### src/rtl/decode_queue.sv
// decode_queue: circular buffer between a dual-issue decoder and issue stage.
// Accepts up to two entries per cycle and presents the two oldest entries
// combinationally. Protocol violations latch a sticky err flag.
module decode_queue #(
  parameter int DEPTH = 8,
  parameter int WIDTH = 64
) (
  input  logic                     clk,
  input  logic                     rst,
  input  logic                     flush,
  input  logic [1:0]               in_valid,
  input  logic [WIDTH-1:0]         in_data0,
  input  logic [WIDTH-1:0]         in_data1,
  output logic                     in_ready,
  output logic [1:0]               out_valid,
  output logic [WIDTH-1:0]         out_data0,
  output logic [WIDTH-1:0]         out_data1,
  input  logic [1:0]               num_read,
  output logic [$clog2(DEPTH):0]   count,
  output logic                     err
);

  localparam int AW = $clog2(DEPTH);
  localparam int CW = AW + 1;

  logic [WIDTH-1:0] mem [DEPTH];

  logic [AW-1:0] head_q, head_d;
  logic [AW-1:0] tail_q, tail_d;
  logic [CW-1:0] count_q, count_d;
  logic          err_q, err_d;

  logic          push_legal;
  logic          push_ok;
  logic [CW-1:0] push_n;
  logic [CW-1:0] pop_req;
  logic [CW-1:0] pop_n;
  logic          proto_err;
  logic [AW-1:0] head_p1;
  logic [AW-1:0] tail_p1;

  // Pointer successors wrap naturally because DEPTH is a power of two.
  assign head_p1 = head_q + AW'(1);
  assign tail_p1 = tail_q + AW'(1);

  // Readiness depends only on registered occupancy, never on same-cycle pops.
  assign in_ready = (count_q <= CW'(DEPTH - 2));

  // Push/pop sizing and protocol-error detection.
  always_comb begin
    push_legal = (in_valid == 2'b01) || (in_valid == 2'b11);
    push_ok    = in_ready && push_legal;
    push_n     = '0;
    if (push_ok) begin
      push_n = (in_valid == 2'b11) ? CW'(2) : CW'(1);
    end
    pop_req = '0;
    if (num_read == 2'b01) begin
      pop_req = CW'(1);
    end else if (num_read == 2'b11) begin
      pop_req = CW'(2);
    end
    // Over-requesting is legal: issue may ask for more than is present.
    pop_n     = (pop_req > count_q) ? count_q : pop_req;
    proto_err = (in_valid == 2'b10) || (num_read == 2'b10) ||
                ((in_valid != 2'b00) && !in_ready);
  end

  // Next-state for pointers, occupancy and error; flush overrides everything.
  always_comb begin
    head_d  = head_q;
    tail_d  = tail_q;
    count_d = count_q;
    err_d   = err_q;
    if (flush) begin
      head_d  = '0;
      tail_d  = '0;
      count_d = '0;
      err_d   = 1'b0;
    end else begin
      head_d  = head_q + AW'(pop_n);
      tail_d  = tail_q + AW'(push_n);
      count_d = count_q + push_n - pop_n;
      err_d   = err_q | proto_err;
    end
  end

  // Control state register with asynchronous reset.
  always_ff @(posedge clk or posedge rst) begin
    if (rst) begin
      head_q  <= '0;
      tail_q  <= '0;
      count_q <= '0;
      err_q   <= 1'b0;
    end else begin
      head_q  <= head_d;
      tail_q  <= tail_d;
      count_q <= count_d;
      err_q   <= err_d;
    end
  end

  // Entry storage is not reset; outputs are zero-forced when invalid instead.
  always_ff @(posedge clk) begin
    if (!flush && push_ok) begin
      mem[tail_q] <= in_data0;
      if (in_valid[1]) begin
        mem[tail_p1] <= in_data1;
      end
    end
  end

  // Zero-latency view of the two oldest entries.
  always_comb begin
    out_valid[0] = (count_q != '0);
    out_valid[1] = (count_q >= CW'(2));
    out_data0    = out_valid[0] ? mem[head_q]  : '0;
    out_data1    = out_valid[1] ? mem[head_p1] : '0;
  end

  assign count = count_q;
  assign err   = err_q;

endmodule

### config.mk
export PLATFORM = asap7
export DESIGN_NAME = decode_queue
export DESIGN_NICKNAME = d
export VERILOG_FILES = /design/src/rtl/decode_queue.sv
export SDC_FILE = /design/constraint.sdc
export NUM_CORES = 1
export LEC_CHECK = 0
export ABC_AREA = 0
export BUFFER_PORTS_ARGS = -buffer_cell BUFx4_ASAP7_75t_R
export CORE_UTILIZATION = 37
export CORNER = BC
export CTS_BUF_LIST = BUFx16f_ASAP7_75t_R
export DETAILED_ROUTE_END_ITERATION = 7
export PLACE_DENSITY_LB_ADDON = 0.1
export SYNTH_ARGS = -nofsm -noshare
export SYNTH_HDL_FRONTEND = slang
export SYNTH_SLANG_ARGS = --single-unit
### constraint.sdc
# times in ps, capacitances in fF
create_clock -name clk -period 290 [get_ports clk]
set_input_delay 0 -clock clk [delete_from_list [all_inputs] [get_ports clk]]
set_output_delay 0 -clock clk [all_outputs]
set_load 2 [all_outputs]
==> flow_results.org, run 1 <==
** Pwr
- Sequential share of power :: 30.1%
- Worst vdd ir :: 10.3 mV
- In this run, the clock network consumes between 10% and 20% of the power.
- In this run the static leakage power is 395 nW.
- In this run the power density over the cells is 33200 nW/µm².
- Internal power of the cells :: 0.0122 W
- Switching Fraction :: 35.8%
- Of the total power, combinational logic draws roughly three fifths.
- Net switching power :: roughly 0.0068 W
- Final Power :: 0.0190 W

** Worst setup path
- CP max FO :: 54
- At the worst endpoint, the required time is 290 ps.
- Arrival time reported for the critical path endpoint :: approximately 300 ps
- Critical setup path kind :: register to primary output
- Kind of capture point of the worst setup path :: primary output
- Across all register-to-register paths, the minimum setup slack is 3 ps.
- Kind of launch point of the worst setup path :: register

** Synthesis
- By area, the combinational part of the netlist is dominated by compound AO/OA/AOI/OAI gates.
- Of all flip-flops after synthesis, the portion carrying an async set or reset was under 10%.
- Synthesis instantiated 35 different standard cells from the library.
- Synthesized-area fraction occupied by xor and xnor cells :: 0.352%
- Synthesis inferred roughly 520 register bits.
- Warnings from Yosys :: 1
- Sequential area share after synthesis :: 33.6%
- After Yosys synthesis, full adders, half adders and majority gates account for 0.0895% of the synthesized area.
- The cell count after synthesis came out at roughly 3.7k.
- Compound-gate portion of the synthesized area :: 40.6%
- Synth area leader :: DFFHQNx1_ASAP7_75t_R
- Avg Cell Area, Syn :: 0.125 µm²
- Post-synthesis instance area :: 456 µm²
- Most frequently used flop master after synthesis :: DFFHQNx1_ASAP7_75t_R
- By area the synthesized netlist is led by DFFHQNx1_ASAP7_75t_R, OA211x2_ASAP7_75t_R, AO21x1_ASAP7_75t_R.
- Area fraction in and, or, nand and nor cells after synthesis :: 14.5%
- Area share of the largest cell type after synthesis :: 32.7%

** STA
- At the pin with the least slew margin, the transition time is around 130 ps.
- Period minus WS final :: between 300 and 400 ps
- Final hold violation count :: 0
- Endpoints failing setup :: 82
- Maximum achievable frequency :: 3.31 GHz
- Unrepaired setup endpoints after global routing :: true
- Count of pins over their slew limit :: 0
- Worst Clk Skew :: 10.8 ps
- Minimum setup slack in the final design :: -12.0 ps
- The worst path uses 104% of the clock period.
- In the final timing run, aggregate negative setup slack is -322 ps.
- The worst pin sits at a relative slew slack of 59.7%.

** Clock tree
- Total number of H-tree levels :: 1
- Counting every sink on the clock net gives 523.
- Clock tree synthesis inserted a total of 31 buffers.
- Root buffer cell :: BUFx16f_ASAP7_75t_R
- TritonCTS built the clock tree.
- Post-CTS clock slew at the launch and capture registers of the worst setup and hold paths :: between 15 and 20 ps
- The clock passes through at most 3 buffers.
- Clock latency of the later-clocked register in the worst-skew pair :: 72 ps

** Detailed routing
- Summed over all layers, the routed wires come to 18200 µm.
- Via density per instance :: between 8 and 9
- Number of DRC markers in iteration 0 :: 1330
- First drt pass iteration count :: 6
- In this run the remaining antenna-violating nets after routing total 0.
- DRC errors left :: 0
- Detailed routing inserted a total of 44.3k vias.
- Post-DR wirelength/cell :: 3.67 µm

** Final layout
- The number of antenna diodes in the final layout is 0.
- Share of cells above drive strength 1 :: 47.5%
- Layout area overhead :: 25.9%
- The filler cells instantiated in the layout total 6427.
- Final net count :: 4740
- For this run, the share of the core covered by cells in the final layout is 47.0%.

** Floorplanning
- Starting Density :: 37.4%
- The initialized floorplan defines 129 standard-cell rows.
- 271 I/O pins were placed.
- The die covers 1380 µm².
- From left edge to right edge, the die measures 37.1 µm.
- Height of the die :: 37.1 µm
- The total area inside the core boundary comes to between 1000 and 1500 µm².

** Global route
- After global routing the overflow that remains totals 0.
- In the global route stage, overall resource usage came out at 14.7%.
- The first global-routing pass estimated 24700 µm of wire.
- Maximum number of pins on one net before global-route repair :: 70
- Vias in the first global route :: 37.6k

** Place
- At the end of routability-driven placement, the weighted congestion stood at 0.586.
- Buffers on Ports :: 270
- Post-detail-place hpwl :: 10100 µm

** Hold path
- The path class of the tightest hold or removal check is input port to register.

** Status
- Outcome :: finished with violations
- The checks that failed: negative setup slack.

** Run
- Number of maximum-capacitance violations :: 0
cell type report:
type	count	area (µm²)	share of cell area (%)
clock buffer	31	9.94	1.73
clock inverter	27	1.91	0.333
inverter	428	19.0	3.31
multi-input combinational	2332	255	44.4
sequential	523	153	26.7
tap	323	9.42	1.64
tie	11	0.481	0.0838
timing repair buffer	1276	125	21.8
metal layers:
layer	wire length [µm]	up-vias	track usage, %
M1	-	15326	-
M2	6740	24716	36.0
M3	8600	3908	29.8
M4	2450	356	3.49
M5	402	6	1.99
M6	3	0	0
M7	0	-	0
state kept, by name, indices dropped and copies added, names as in the netlist:
name,flops
mem,512
count,4
head_q,3
tail_q,3
err,1
Yosys cell counts (129+ instances only):
| library cell | count |
|---|---|
| INVx1_ASAP7_75t_R | 428 |
| AO21x1_ASAP7_75t_R | 430 |
| OR3x1_ASAP7_75t_R | 132 |
| BUFx2_ASAP7_75t_R | 352 |
| AO222x2_ASAP7_75t_R | 136 |
| OA211x2_ASAP7_75t_R | 359 |
| AO32x1_ASAP7_75t_R | 129 |
| OA21x2_ASAP7_75t_R | 189 |
| NAND2x1_ASAP7_75t_R | 279 |
| AO221x1_ASAP7_75t_R | 168 |
| DFFHQNx1_ASAP7_75t_R | 512 |
| NOR2x1_ASAP7_75t_R | 196 |
logic make-up after synthesis:
logic type | after synthesis
AOI/OAI and AO/OA | 1579
xor gates and xnor gates | 10
buffers and inverters | 807
adders and majority gates | 2
and+or+nand+nor | 741
other | 1
DFF | 523
power groups by stage:
| stage | registers, W | clock network, W | logic (W) |
|---|---|---|---|
| after CTS | 0.00572 | 0.00213 | 0.0108 |
| after global routing | 0.00579 | 0.00221 | 0.0115 |
| final | 0.00573 | 0.00213 | 0.0112 |
| after floorplan | 0.00571 | 0 | 0.00721 |
| after global placement | 0.00582 | 0 | 0.00931 |
| after detailed placement | 0.00582 | 0 | 0.00931 |
worst max-delay path, cell delays in order (launching register included):
cell,delay (ps)
DFFASRHQNx1_ASAP7_75t_R,42
BUFx6f_ASAP7_75t_R,19
BUFx12f_ASAP7_75t_R,17
BUFx12f_ASAP7_75t_R,27
OA211x2_ASAP7_75t_R,36
OR3x1_ASAP7_75t_R,20
OA211x2_ASAP7_75t_R,27
BUFx4_ASAP7_75t_R,20
cell usage in the layout, fill, tap and decap left out, types with 152 or more instances in the layout:
master,synthesis,final
OA21x2_ASAP7_75t_R,189,189
BUFx4_ASAP7_75t_R,0,184
BUFx2_ASAP7_75t_R,352,747
AO221x1_ASAP7_75t_R,168,168
NAND2x1_ASAP7_75t_R,279,265
BUFx6f_ASAP7_75t_R,1,152
NOR2x1_ASAP7_75t_R,196,195
AO21x1_ASAP7_75t_R,430,430
OA211x2_ASAP7_75t_R,359,359
DFFHQNx1_ASAP7_75t_R,512,512
INVx1_ASAP7_75t_R,428,427
through the flow:
| stage | instances | worst slack (ps) | hold slack, ps | cell area, µm² |
|---|---|---|---|---|
| after floorplan | 3673 | 46.5 | -4.37 | 457 |
| after global placement | 4042 | 28.6 | 18.3 | 482 |
| after detailed placement | 4042 | 27.8 | 18.5 | 482 |
| after CTS | 4916 | -11.0 | 0.0108 | 566 |
| after global routing | 4951 | -21.7 | 3.08 | 574 |
| final | 4951 | -12.0 | 7.78 | 574 |
timing repair:
| item | 4_1_cts | 5_1_grt |
|---|---|---|
| resized for setup | 306 | 123 |
| setup buffers | 45 | 17 |
| hold buffers | 747 | 0 |
| gates cloned | 26 | 18 |
| endpoints found under the setup margin | 128 | 129 |
| pin swaps | 107 | 87 |
| endpoints found under the hold margin | 534 | 0 |
worst paths after layout:
check                       startpoint       endpoint  cells past startpoint
min in group asynchronous          rst       count[1]                      8
setup reg to reg              count[1]     mem[1][63]                      9
max in group asynchronous          rst      head_q[0]                      8
hold / removal             in_data0[1]      mem[2][1]                      6
setup / recovery             head_q[2]  out_data0[58]                      7
hold reg to reg             mem[3][58]     mem[3][58]                      1
No activity file was read; power rests on OpenSTA's default activity.
==> run 2: changes to the inputs <==
CELL_PAD_IN_SITES_DETAIL_PLACEMENT = 0   (was not set)
CELL_PAD_IN_SITES_GLOBAL_PLACEMENT = 1   (was not set)
==> flow_results.org, run 2 (same netlist as run 1, synthesis figures left out) <==
** Status
- The checks that failed: negative setup slack.
- Outcome :: finished with violations

** Floorplanning
- The total number of placement rows was 129 (unchanged).
- The total core area is 1220 µm² (unchanged).
- The height of the chip came to 37.1 µm (unchanged).
- Width of the die :: 37.1 µm (unchanged)
- The count of boundary I/O pins came to 271 (unchanged).
- Die area :: 1380 µm² (unchanged)
- The starting density of the core came to 37.4% (unchanged).

** Worst setup path
- The delay contributed by the slowest stage of the critical path was 50 ps (+8 ps).
- R2r worst-path depth :: 8 (-1)
- The required time of the critical path was 290 ps (about the same).
- Crit path cell chain :: BUFx6f > INVx11 > BUFx12f > NAND2x2 > BUFx6f > BUFx10 > OAI22x1 > OR3x1 > OA211x2 > BUFx6f
- Most frequent cell on the critical path :: BUFx6f_ASAP7_75t_R
- The number of buffer and inverter instances along the worst setup path was 6 (+2).
- Kind of capture point of the worst setup path :: primary output
- The kind of cell with the highest combined delay along the critical path is buffers and inverters.
- STA classifies the critical path startpoint as a register.
- Reg2Reg Setup Slack :: 5 ps (+2 ps)
- The slowest stage of the critical path belongs to the cell DFFASRHQNx1_ASAP7_75t_R.
- The logic depth of the worst path, buffers included was 10 (+3).
- Arrival time reported for the critical path endpoint :: 329 ps (+27 ps)
- CP max FO :: 17 (-69%)
- The worst setup path is of the register to primary output kind.

** Pwr
- Worst vdd ir :: 10.8 mV (+4.7%)
- Internal power of the cells :: 0.0126 W (+3.2%)
- The cell area power density is 33700 nW/µm² (+1.6%).
- Sequential share of power :: 29.1% (-1.0 points)
- The leakage power of the design came to 413 nW (+4.7%).
- Combinational share of power :: 60.2% (+1.5 points)
- Clk pwr share :: 10.7% (-0.5 points)
- Switching Fraction :: 36.0% (+0.21 points)
- Net switching power :: 0.00710 W (+4.2%)

** Detailed routing
- The via density per instance came to 9.27 (+3.6%).
- The highest metal layer carrying signal wires in the routed design is M7.
- The M4 wirelength from detailed routing came to 2820 µm (+15%).
- The total M3 wirelength after detailed routing was 9290 µm (+8.1%).
- The number of violations reported at the end of detailed-routing iteration 0 is 1343 (+0.98%).
- DRC errors left :: 0 (unchanged)
- The sum of routed wire segments on M2 came to 6760 µm (+0.30%).
- First drt pass iteration count :: 5 (-1)
- Post-DR wirelength/cell :: 3.90 µm (+6.2%)
- The count of nets left with antenna violations after detail routing is 0 (unchanged).
- Via Count :: 46.2k (+4.3%)
- The final routed wirelength across all metal layers came to 19400 µm (+6.9%).

** Clock tree
- Root buffer cell :: BUFx16f_ASAP7_75t_R
- CTS tree :: built
- The clock transition at the registers of the reported paths came to 19 ps (about the same).
- Num CTS Buffers :: 30 (-3.2%)
- Total number of H-tree levels :: 1 (unchanged)
- Longest Clk Path Bufs :: 3 (unchanged)
- The count of clock tree sinks is 523 (unchanged).
- The clock insertion delay at the later pin of the skew report was 70 ps (-2 ps).

** STA
- The max-slew violation total from the final report is 0 (unchanged).
- Fin crit share :: 113% (+9.2 points)
- Final hold violation count :: 0 (unchanged)
- The accumulated negative setup slack is -2221 ps (-1899 ps).
- Worst Clk Skew :: 9.61 ps (-1.15 ps)
- The upper clock frequency limit was 3.04 GHz (-8.1%).
- Endpoints failing setup :: 128 (+56%)
- Hold slack :: 8.88 ps (+1.10 ps)
- The shortest clock period the worst path allows after layout is 329 ps (+26.8 ps).
- Unrepaired setup endpoints after global routing :: true
- The smallest setup slack after layout is -38.7 ps (-26.8 ps).
- The relative max-transition margin is 38.5% (-21 points).
- Worst Max-Slew Pin Slew :: 197 ps (+67.9 ps)

** Run
- The total of max-cap violations was 0 (unchanged).

** Final layout
- Highest-count cells in the layout ignoring fill and taps :: BUFx2_ASAP7_75t_R, DFFHQNx1_ASAP7_75t_R, AO21x1_ASAP7_75t_R, INVx1_ASAP7_75t_R, OA211x2_ASAP7_75t_R
- Multi-input combinational cell area :: 256 µm² (+0.48%)
- Area taken by flip-flops and latches :: 153 µm² (unchanged)
- Number of fill cells in the layout :: 6137 (-4.5%)
- The utilization after layout came to 48.0% (+0.93 points).
- Final net count :: 4776 (+0.76%)
- The area growth from synthesis to layout is 28.4%.
- Flip-flop count of the largest register after layout :: 512 (unchanged)
- Antenna Cells :: 0 (unchanged)
- Share of cells above drive strength 1 :: 48.2% (+0.69 points)
- Most flop-heavy register :: mem
- Most common cell after layout, fill and taps aside :: BUFx2_ASAP7_75t_R

** Place
- The detailed placer's ending HPWL came to 10300 µm (+2.3%).
- The number of buffers inserted by port buffering is 270 (unchanged).
- Routability Congestion :: 0.580 (-1.1%)

** Global route
- Overall fraction of global-route tracks in use :: 15.8% (+1.1 points)
- Global-route wire length before repair :: 26300 µm (+6.3%)
- Maximum number of pins on one net before global-route repair :: 65 (-7.1%)
- Gr ovfl total :: 0 (unchanged)
- Vias in the first global route :: 39.5k (+4.9%)

** Hold path
- The path class of the tightest hold or removal check is input port to register.
- The depth of the worst hold-timing path was 6 (unchanged).
run 2: worst paths after layout:
check | endpoint | start
max in group asynchronous | head_q[2] | rst
hold reg to reg | mem[3][57] | mem[3][57]
setup reg to reg | mem[0][8] | count[0]
hold / removal | mem[0][59] | in_data1[59]
min in group asynchronous | err | rst
setup / recovery | out_data1[49] | head_q[1]
run 2: area by class of cell:
class / instances / share of cell area, %
tap: 323 / 1.61
tie: 11 / 0.0822
clock buffer: 31 / 1.70
timing repair inverter: 2 / 0.0523
clock inverter: 25 / 0.274
inverter: 428 / 3.26
multi-input combinational: 2333 / 43.7
sequential: 523 / 26.2
timing repair buffer: 1310 / 23.1
run 2: power by group through the flow:
| stage | clock (W) | sequential [W] | combinational, W |
|---|---|---|---|
| floorplan | 0 | 0.00571 | 0.00721 |
| global placement | 0 | 0.00582 | 0.00937 |
| detailed placement | 0 | 0.00582 | 0.00940 |
| CTS | 0.00210 | 0.00573 | 0.0114 |
| global route | 0.00217 | 0.00580 | 0.0122 |
| finish | 0.00211 | 0.00575 | 0.0119 |
run 2: per-layer routing:
layer / GRT usage (%) / vias to the layer above
M7: 0.0400 / -
M6: 0 / 4
M1: - / 15398
M5: 3.03 / 12
M3: 32.4 / 4629
M2: 36.4 / 25636
M4: 4.77 / 533
run 2: timing repair:
action	in CTS	in global routing
endpoints found under the hold margin	534	0
resized for setup	421	137
hold buffers	719	0
endpoints found under the setup margin	128	131
pin swaps	99	102
cloned	57	17
setup buffers	63	37
run 2: per-stage QoR:
stage	std cells	total power (W)	worst slack, ps	area, µm²
2_1_floorplan	3673	0.0129	46.5	457
3_5_place_dp	4050	0.0152	17.3	484
5_1_grt	4986	0.0202	-42.6	585
6_report	4986	0.0197	-38.7	585
3_3_place_gp	4050	0.0152	17.8	484
4_1_cts	4944	0.0192	-24.8	576
run 2: worst register-to-register path: stages (launching register included):
cell and delay (ps):
DFFASRHQNx1_ASAP7_75t_R 45, OA31x2_ASAP7_75t_R 36, AND5x2_ASAP7_75t_R 46, BUFx4f_ASAP7_75t_R 29
AND2x2_ASAP7_75t_R 25, BUFx3_ASAP7_75t_R 27, AO21x1_ASAP7_75t_R 36, OA22x2_ASAP7_75t_R 16
BUFx2_ASAP7_75t_R 12
==> run 3: changes to the inputs <==
--- a/config.mk
+++ b/config.mk
@@ -14,4 +14,5 @@
 export CTS_BUF_LIST = BUFx16f_ASAP7_75t_R
 export DETAILED_ROUTE_END_ITERATION = 7
+export HOLD_SLACK_MARGIN = 2.0
 export PLACE_DENSITY_LB_ADDON = 0.1
 export SYNTH_ARGS = -nofsm -noshare
==> constraint.sdc (replaced) <==
# times in ps, capacitances in fF
create_clock -name clk -period 290 [get_ports clk]
set_input_delay 58 -clock clk [delete_from_list [all_inputs] [get_ports clk]]
set_output_delay 58 -clock clk [all_outputs]
set_load 2 [all_outputs]
==> flow_results.org, run 3 (same netlist as run 1, synthesis figures left out) <==
** Place
- Area after DPL :: 491 µm² (+1.5%)
- Post-detail-place hpwl :: 11100 µm (+7.3%)
- Routability Congestion :: 0.594 (+2.4%)
- Pre-CTS worst setup slack :: -7.01 ps (-24.3 ps)
- The number of placed instances with taps included is 4117 (+1.7%).
- Buffers on Ports :: 270 (unchanged)

** Pwr
- The worst vdd rail ir drop is 9.56 mV (-12%).
- The cell area power density came to 35700 nW/µm² (+5.9%).
- Static leakage :: 369 nW (-11%)
- Final Power :: 0.0189 W (-4.3%)

** Floorplanning
- Die area :: 1380 µm² (unchanged)
- The total number of placement rows is 129 (unchanged).
- Width of the die :: 37.1 µm (unchanged)
- The starting density of the core came to 37.4% (unchanged).
- The height of the chip was 37.1 µm (unchanged).
- Standard cell core area :: 1220 µm² (unchanged)
- Number of top-level pins :: 271 (unchanged)

** Final layout
- Final net count :: 4073 (-15%)
- Flip-flop count of the largest register after layout :: 512 (unchanged)
- Number of fill cells in the layout :: 6017 (-2.0%)
- The fraction of final layout cells with drive strength greater than 1 came to 38.6% (-9.6 points).
- Antenna Cells :: 0 (unchanged)
- Counting flops per register, the top entry is mem.
- The area of the multi-input gates was 255 µm² (-0.26%).
- Highest-count cells in the layout ignoring fill and taps :: DFFHQNx1_ASAP7_75t_R, AO21x1_ASAP7_75t_R, INVx1_ASAP7_75t_R, OA211x2_ASAP7_75t_R, NAND2x1_ASAP7_75t_R
- The library cell used most frequently in the layout, excluding fill and tap cells, is DFFHQNx1_ASAP7_75t_R.
- The number of non-filler instances in the completed layout was 4283 (-14%).
- Layout area overhead :: 16.0%
- Finished Cell Area :: 529 µm² (-9.7%)
- The register cell area after layout is 153 µm² (unchanged).

** Detailed routing
- The count of nets left with antenna violations after detail routing is 0 (unchanged).
- First drt pass iteration count :: 5 (unchanged)
- Via density per instance :: 9.86 (+6.4%)
- Number of DRC markers in iteration 0 :: 1492 (+11%)
- DRC errors left :: 0 (unchanged)
- In this run the top signal layer used is M6.
- The routed wire length per instance is 4.20 µm (+7.6%).
- Total routed wirelength :: 18000 µm (-7.6%)
- The via count was 42.2k (-8.6%).
- The total M3 wirelength after detailed routing came to 8550 µm (-8.0%).
- Routed wire length on M4 :: 2420 µm (-14%)
- The sum of routed wire segments on M2 was 6570 µm (-2.7%).

** Worst setup path
- Critical setup path kind :: register to primary output
- The logic depth of the worst path, buffers included came to 7 (-3).
- The critical-path maximum fanout came to 27 (+10).
- Grouping stages by cell kind, the critical path spends the most delay in buffers and inverters.
- Reg-to-reg critical path endpoint :: mem[7][30]
- The worst register-to-register path begins at count[0].
- Most frequent cell on the critical path :: OA211x2_ASAP7_75t_R
- The required time of the critical path came to 232 ps (-58 ps).
- Kind of capture point of the worst setup path :: primary output
- Walking the worst path, the cells encountered are BUFx6f > INVx8 > BUFx10 > OA211x2 > OR3x1 > OA211x2 > BUFx4.
- In this run the worst setup path begins at head_q[2].
- The number of buffer and inverter instances along the worst setup path was 4 (-2).
- The minimum setup slack among reg-to-reg paths is -14 ps (-19 ps).
- STA classifies the critical path startpoint as a register.
- The largest individual stage delay along the critical path comes from the cell DFFASRHQNx1_ASAP7_75t_R.
- Arrival time reported for the critical path endpoint :: 301 ps (-27 ps)
- Worst path max stage delay :: 49 ps (-2 ps)
- The number of cells on the worst reg-to-reg path was 8 (unchanged).
- Capture point of the worst path :: out_data0[25]

** Clock tree
- Post-CTS clock slew at the launch and capture registers of the worst setup and hold paths :: 17 ps (-3 ps)
- The number of CTS-inserted buffers is 31 (+3.3%).
- The CTS H-tree depth is 1 (unchanged).
- The clock insertion delay at the later pin of the skew report came to 71 ps (about the same).
- TritonCTS built the clock tree.
- TritonCTS Sinks :: 523 (unchanged)
- The maximum count of clock buffers along a single path is 3 (unchanged).
- Root buffer cell :: BUFx16f_ASAP7_75t_R

** Status
- Violations in the final reports :: negative setup slack
- The flow ran to the end, but the final reports show violations.

** STA
- The upper clock frequency limit came to 2.78 GHz (-8.6%).
- Worst Clk Skew :: 10.5 ps (+0.845 ps)
- Count of pins over their slew limit :: 0 (unchanged)
- Minimum setup slack in the final design :: -69.5 ps (-30.7 ps)
- The relative max-transition margin was 57.6% (+19 points).
- Final hold violation count :: 0 (unchanged)
- Fin crit share :: 124% (+11 points)
- Unrepaired setup endpoints after global routing :: true
- Period minus WS final :: 359 ps (+30.7 ps)
- Worst Max-Slew Pin Slew :: 136 ps (-60.9 ps)
- The final number of setup-violating endpoints came to 151 (+18%).

** Global route
- The global-route usage over all layers came to 14.6% (-1.2 points).
- Vias in the first global route :: 35.3k (-10%)
- The first-pass GRT wire length was 24200 µm (-7.8%).
- Maximum number of pins on one net before global-route repair :: 77 (+18%)
- The residual overflow from global routing came to 0 (unchanged).

** Hold path
- The path class of the tightest hold or removal check is input port to register.

** Run
- The total of max-cap violations came to 0 (unchanged).
run 3: power by group:
part           switching (W)  internal [W]  leakage (nW)
sequential          0.000924       0.00481          79.8
combinational        0.00473       0.00615           277
clock                0.00112       0.00114          12.5
total                0.00678        0.0121           369
run 3: worst min path at each step:
stage	startpoint	end	slack, ps	depth (start not counted)
after floorplan	mem[3][23]	mem[3][23]	34	1
after global placement	mem[3][23]	mem[3][23]	35	1
after detailed placement	mem[3][23]	mem[3][23]	35	1
after CTS	in_data1[4]	mem[0][4]	2	2
after global routing	in_data0[57]	mem[6][57]	6	2
final	in_data1[4]	mem[0][4]	11	2
run 3: routing by layer:
layer  vias up  track usage [%]
M6           0                0
M3        4164             29.8
M4         377             3.95
M7           -                0
M2       23715             34.7
M5           2             2.17
M1       13991                -
run 3: cell type report:
cell class,instances,share of cell area [%]
multi-input cells,2332,48.3
inverters,428,3.60
flip-flops and latches,523,29.0
well taps,323,1.78
tie cells,11,0.0910
repair buffers,609,14.8
clock buffers,35,2.12
clock inverters,22,0.345
run 3: worst reg2reg max path, stage by stage (launching register included):
cell and delay, ps:
DFFASRHQNx1_ASAP7_75t_R 54, BUFx3_ASAP7_75t_R 20, OA31x2_ASAP7_75t_R 23, AND5x2_ASAP7_75t_R 33, BUFx3_ASAP7_75t_R 26, AND2x2_ASAP7_75t_R 20
BUFx6f_ASAP7_75t_R 19, OA211x2_ASAP7_75t_R 85, AOI21x1_ASAP7_75t_R 10
run 3: through the flow:
stage	util (%)	setup TNS [ps]	hold WS, ps
floorplan	-	0	34.0
global placement	40.2	-70.6	35.2
detailed placement	40.2	-77.9	35.4
CTS	42.2	-8885	2.16
global route	43.3	-9737	6.23
finish	43.3	-8169	11.4
run 3: repair_timing:
| item | in CTS | in global routing |
|---|---|---|
| setup buffers | 22 | 40 |
| resized for setup | 150 | 220 |
| gates cloned | 9 | 22 |
| hold buffers | 17 | 0 |
| pin swaps | 26 | 86 |
| endpoints found under the hold margin | 24 | 0 |
| endpoints found under the setup margin | 133 | 147 |
